File: src/rtl/mem_copy_engine.sv
// mem_copy_engine: DMA bus master for the fast memory port.
// Performs block copies (src -> dst) and block fills (constant -> dst)
// inside the 0..MEM_TOP window. It takes a one-cycle start pulse and
// reports completion with a one-cycle done pulse. err reports the most
// recent rejected request.
//
// Handshake: start is a request pulse that is honoured only while the
// engine is in IDLE. It is ignored in every other state, and no ready
// signal is returned. Each accepted or rejected request produces exactly
// one done pulse. A copy word is read in RD. The memory returns registered
// data during the following WR cycle, and the engine forwards that data
// combinationally onto mem_in.
module mem_copy_engine #(
    parameter int                 ADDR_W  = 15,
    parameter int                 DATA_W  = 16,
    parameter logic [ADDR_W-1:0]  MEM_TOP = 15'h6000
) (
    input  logic              clk,
    input  logic              rst_n,
    input  logic              start,
    input  logic              mode,
    input  logic [ADDR_W-1:0] src,
    input  logic [ADDR_W-1:0] dst,
    input  logic [ADDR_W-1:0] len,
    input  logic [DATA_W-1:0] fill_value,
    input  logic [DATA_W-1:0] mem_out,
    output logic [ADDR_W-1:0] mem_address,
    output logic [DATA_W-1:0] mem_in,
    output logic              mem_load,
    output logic              busy,
    output logic              done,
    output logic              err
);

    typedef enum logic [1:0] {IDLE, RD, WR, DONE} state_t;

    localparam logic [ADDR_W-1:0] ONE = {{(ADDR_W-1){1'b0}}, 1'b1};

    state_t            state;
    logic              mode_q;
    logic [ADDR_W-1:0] src_ptr;
    logic [ADDR_W-1:0] dst_ptr;
    logic [ADDR_W-1:0] cnt;
    logic [DATA_W-1:0] fill_q;

    logic [15:0] dst_end;
    logic [15:0] src_end;
    logic        reject;

    // Bounds check on the incoming request. The check uses 16-bit sums so
    // that the last address cannot wrap past the window.
    assign dst_end = 16'(dst) + 16'(len) - 16'd1;
    assign src_end = 16'(src) + 16'(len) - 16'd1;
    assign reject  = (len == '0) || (dst_end > 16'(MEM_TOP)) ||
                     (!mode && (src_end > 16'(MEM_TOP)));

    // Write data is the fill word, or the memory's registered read data
    // passed straight through while in a copy WR cycle.
    always_comb begin
        mem_in = '0;
        if (state == WR) mem_in = mode_q ? fill_q : mem_out;
    end

    // Control FSM. Port outputs are registered alongside the state update.
    always_ff @(posedge clk or negedge rst_n) begin
        if (!rst_n) begin
            state       <= IDLE;
            mode_q      <= 1'b0;
            src_ptr     <= '0;
            dst_ptr     <= '0;
            cnt         <= '0;
            fill_q      <= '0;
            mem_address <= '0;
            mem_load    <= 1'b0;
            busy        <= 1'b0;
            done        <= 1'b0;
            err         <= 1'b0;
        end else begin
            case (state)
                IDLE: begin
                    done <= 1'b0;
                    if (start) begin
                        mode_q  <= mode;
                        src_ptr <= src;
                        dst_ptr <= dst;
                        cnt     <= len;
                        fill_q  <= fill_value;
                        err     <= 1'b0;
                        if (reject) begin
                            err   <= 1'b1;
                            done  <= 1'b1;
                            state <= DONE;
                        end else if (mode) begin
                            state       <= WR;
                            busy        <= 1'b1;
                            mem_address <= dst;
                            mem_load    <= 1'b1;
                        end else begin
                            state       <= RD;
                            busy        <= 1'b1;
                            mem_address <= src;
                            mem_load    <= 1'b0;
                        end
                    end
                end
                RD: begin
                    state       <= WR;
                    mem_address <= dst_ptr;
                    mem_load    <= 1'b1;
                end
                WR: begin
                    src_ptr <= src_ptr + ONE;
                    dst_ptr <= dst_ptr + ONE;
                    cnt     <= cnt - ONE;
                    if (cnt == ONE) begin
                        state       <= DONE;
                        done        <= 1'b1;
                        busy        <= 1'b0;
                        mem_load    <= 1'b0;
                        mem_address <= '0;
                    end else if (mode_q) begin
                        mem_address <= dst_ptr + ONE;
                    end else begin
                        state       <= RD;
                        mem_address <= src_ptr + ONE;
                        mem_load    <= 1'b0;
                    end
                end
                DONE: begin
                    done  <= 1'b0;
                    state <= IDLE;
                end
                default: state <= IDLE;
            endcase
        end
    end

endmodule

File: config.mk
export PLATFORM = ihp-sg13g2
export DESIGN_NAME = mem_copy_engine
export DESIGN_NICKNAME = d
export VERILOG_FILES = /design/src/rtl/mem_copy_engine.sv
export SDC_FILE = /design/constraint.sdc
export NUM_CORES = 1
export LEC_CHECK = 0
export ABC_CLOCK_PERIOD_IN_PS = 2900
export BUFFER_PORTS_ARGS = -buffer_cell sg13g2_buf_2
export CAP_MARGIN = 20
export CELL_PAD_IN_SITES_DETAIL_PLACEMENT = 0
export CELL_PAD_IN_SITES_GLOBAL_PLACEMENT = 1
export CORE_MARGIN = 20
export CORE_UTILIZATION = 46
export CTS_BUF_LIST = sg13g2_buf_4 sg13g2_buf_8 sg13g2_buf_16
export DETAILED_ROUTE_END_ITERATION = 10
export PLACE_DENSITY = 0.95
export SKIP_CTS_REPAIR_TIMING = 1
export SYNTH_ARGS = -nofsm -noshare
export SYNTH_HDL_FRONTEND = slang
export SYNTH_SLANG_ARGS = --single-unit
File: constraint.sdc
create_clock -name clk -period 2.9 [get_ports clk]
set_clock_uncertainty 0.1 [all_clocks]
set_input_delay 0.58 -clock clk [delete_from_list [all_inputs] [get_ports clk]]
set_output_delay 0.58 -clock clk [all_outputs]
set_load 0.02 [all_outputs]
==> impl_metrics.ini <==
[sta]
fmax_ghz = 0.3854
max-slew-margin-rel_pct = 82.20
fin_crit_ns = 2.595
setup_viol = 0
fin_tns_setup_ns = 0
min_period_over_period_pct = 89.47
fanout_violations = 1
tightest_slew_ns = 0.4464
final_max_slew_viol_count = 0
grt_setup_unrepaired = false
hold_viol_final = 0

[clock_tree]
clock_latency_ns = 0.30
clock_sinks = 83
cts_tree = done
cts_root_buf = buf_8
numCtsBuffers = 17
htreeDepth = 4
clkTransAtPathRegs_ns = 0.03
cts_buffer_depth = 2

[job]
drv_cap = 0

[drt]
vias = 9094
wl_per_cell_um = 26.88
wl_metal4_um = 1874
post-route-drc-count = 0
first_pass_iters = 5
wl_um = 36800
ant_nets = 0
drt-metal2-wl_um = 18890
vias_per_cell = 6.643
drt_iter0_markers = 625
dr_wl_metal3_um = 16030

[global_routing]
grt_util_all_layers_pct = 9.811
grt_max_degree = 17
grt.overflow.total = 0
grt_pass1_vias = 8710
antenna_found_initial = 0
grt_pass1_wl_um = 57030

[logic_synthesis]
ys_warn_count = 1
yosysMostFrequentCell = o21ai_1
synth.top_cell.area_share_pct = 26.56
synth_common_cells = o21ai_1 (159), nor2_1 (128), a21oi_1 (109)
synth_area_um2 = 15310
yosysTopAreaCell = dfrbpq_1
synth_ff_type = dfrbpq_1
ys_ff_latch = 83
synthTopCellsByArea = dfrbpq_1 (27%), o21ai_1 (9.4%), a21oi_1 (6.5%)
syn_nets = 1294
avgSynthCellArea_um2 = 12.62
yosysSeqAreaShare_pct = 26.56
synth_cells = 1213
yosys.cell_types.count = 39

[pwr]
switching_share_pct = 36.30
cellPowerDensity_nw_per_um2 = 397.0
clock_power_share_pct = 18.3
leakage_nw = 1041
power_frac_comb_pct = 43.2
vdd_ir_drop_max_mv = 9.570
p_sw_w = 0.002431
pwr-share-seq_pct = 38.5
internal_power_w = 0.004266

[min_path]
hold_class = reg -> reg

[setup_path]
cpPeakStageDelay_ns = 0.22
crit_path_start_kind = primary input
cp.required_ns = 2.95
path_cells = buf_2 -> buf_2 -> xnor2_1 -> a22oi_1 -> nand4_1 -> and3_1 -> o21ai_1 -> xnor2_1 -> nor4_1 -> nand4_1 -> a21o_1 -> buf_1 -> o21ai_1 -> a221oi_1
crit_path_top_delay_cell = o21ai_1
critPathMaxFanout = 7
path_class = in -> reg
cp_top_family = compound AO/OA/AOI/OAI gates
endpoint_kind = register
path_buf_inv = 3
arrival_ns = 2.65

[cells_and_area]
n_antenna_cell = 0
stdcell_count = 1369
syn2layout_area_growth_pct = 10.22
layout-drive-gt1-share_pct = 11.25
design_area_um2 = 16870
final_net_count = 1439

[floorplan]
initial_core_util_pct = 47.36
core_um2 = 32320
n_tap_cell = 0
die_y_um = 222.4
dieArea_um2 = 49470
die_w_um = 222.4
io_pins = 116
rows = 47

[run_status]
violations = max-fanout violations
status = complete, but fails checks

[placed_design]
hpwl_um = 30010
dp.cells = 1339
gp_congestion = 0.5120
place_area_um2 = 16050
portBuffers = 115
-- cell type report --
| type | count | area, µm² |
|---|---|---|
| fill | 1962 | 15450 |
| multi-input combinational | 954 | 9633 |
| sequential | 83 | 4066 |
| timing repair buffer | 250 | 2068 |
| clock buffer | 17 | 749.3 |
| inverter | 52 | 284.9 |
| clock inverter | 13 | 70.76 |
-- sequential cells by signal, summed over array words and instances, names as in the netlist --
| register | cells |
|---|---|
| fill_q | 16 |
| cnt | 15 |
| dst_ptr | 15 |
| mem_address | 15 |
| src_ptr | 15 |
| state | 2 |
| busy | 1 |
| done | 1 |
| err | 1 |
| mem_load | 1 |
| mode_q | 1 |
-- cells in the final DEF (no fill, tap or decap), types with 3 or more instances in the layout --
master,n
buf_1,126
xor2_1,33
dfrbpq_1,83
nand2b_1,40
or3_1,15
nand3b_1,16
buf_16,16
nor3_1,38
or4_1,3
or3_2,3
buf_2,122
and3_1,10
inv_1,64
nor2_1,128
a22oi_1,37
nand2_1,90
nor4_1,9
and2_1,11
a221oi_1,32
mux2_1,38
a21oi_1,109
nand3_1,40
xnor2_1,44
o21ai_1,159
or2_1,28
buf_8,3
nand4_1,22
nor2b_1,21
a21o_1,16
and4_1,3
-- final timing paths --
check	startpoint	end	slack (ns)	depth (start not counted)
max in group asynchronous	rst_n	src_ptr[2]	1.55	4
hold / removal	cnt[14]	cnt[14]	0.20	2
min in group asynchronous	rst_n	fill_q[6]	0.43	1
setup / recovery	len[3]	mem_address[6]	0.31	14
setup reg to reg	src_ptr[1]	mem_address[14]	0.47	11
hold reg to reg	cnt[14]	cnt[14]	0.20	2
-- metrics by stage --
| stage | utilization [%] | total power (W) | setup WS [ns] | hold slack (ns) |
|---|---|---|---|---|
| 2_1_floorplan | - | 0.004607 | 0.4278 | 0.1680 |
| 3_3_place_gp | 49.67 | 0.005379 | 0.1039 | 0.1809 |
| 3_5_place_dp | 49.67 | 0.005434 | 0.03397 | 0.1924 |
| 4_1_cts | 52.20 | 0.006679 | 0.3400 | 0.2008 |
| 5_1_grt | 52.20 | 0.007113 | 0.09039 | 0.2130 |
| 6_report | 52.20 | 0.006699 | 0.3052 | 0.2025 |
-- logic make-up (layout without fill, tap and decap cells) --
kind of cell,count (synthesis),in the layout,share of synthesized area [%]
AND/OR/NAND/NOR,485,485,28.15
AO/OA/AOI/OAI,354,354,22.96
buffers and inverters,176,332,10.51
flip-flops,83,83,26.56
XOR/XNOR,77,77,7.302
multiplexers,38,38,4.504
-- routing by layer --
layer   global-route usage [%]  vias to the layer above  share of wire [%]
Metal3                   15.28                      309                 44
Metal2                   24.97                     4213                 51
Metal5                       0                        -                  0
Metal1                       -                     4572                  -
Metal4                 0.02688                        0                5.1
-- power groups by stage --
stage / Sequential, W / Clock (W) / Combinational [W]
6_report: 0.00258 / 0.00123 / 0.00289
2_1_floorplan: 0.00254 / 0 / 0.00206
3_5_place_dp: 0.00259 / 0 / 0.00284
4_1_cts: 0.00258 / 0.00123 / 0.00287
5_1_grt: 0.00263 / 0.00128 / 0.00320
3_3_place_gp: 0.00258 / 0 / 0.00280
-- tightest hold or removal path: stages, from the launching register on --
cell      delay, ns
dfrbpq_1       0.19
inv_1          0.04
a21oi_1        0.05
Note: power is estimated with default switching activity, not from simulation.
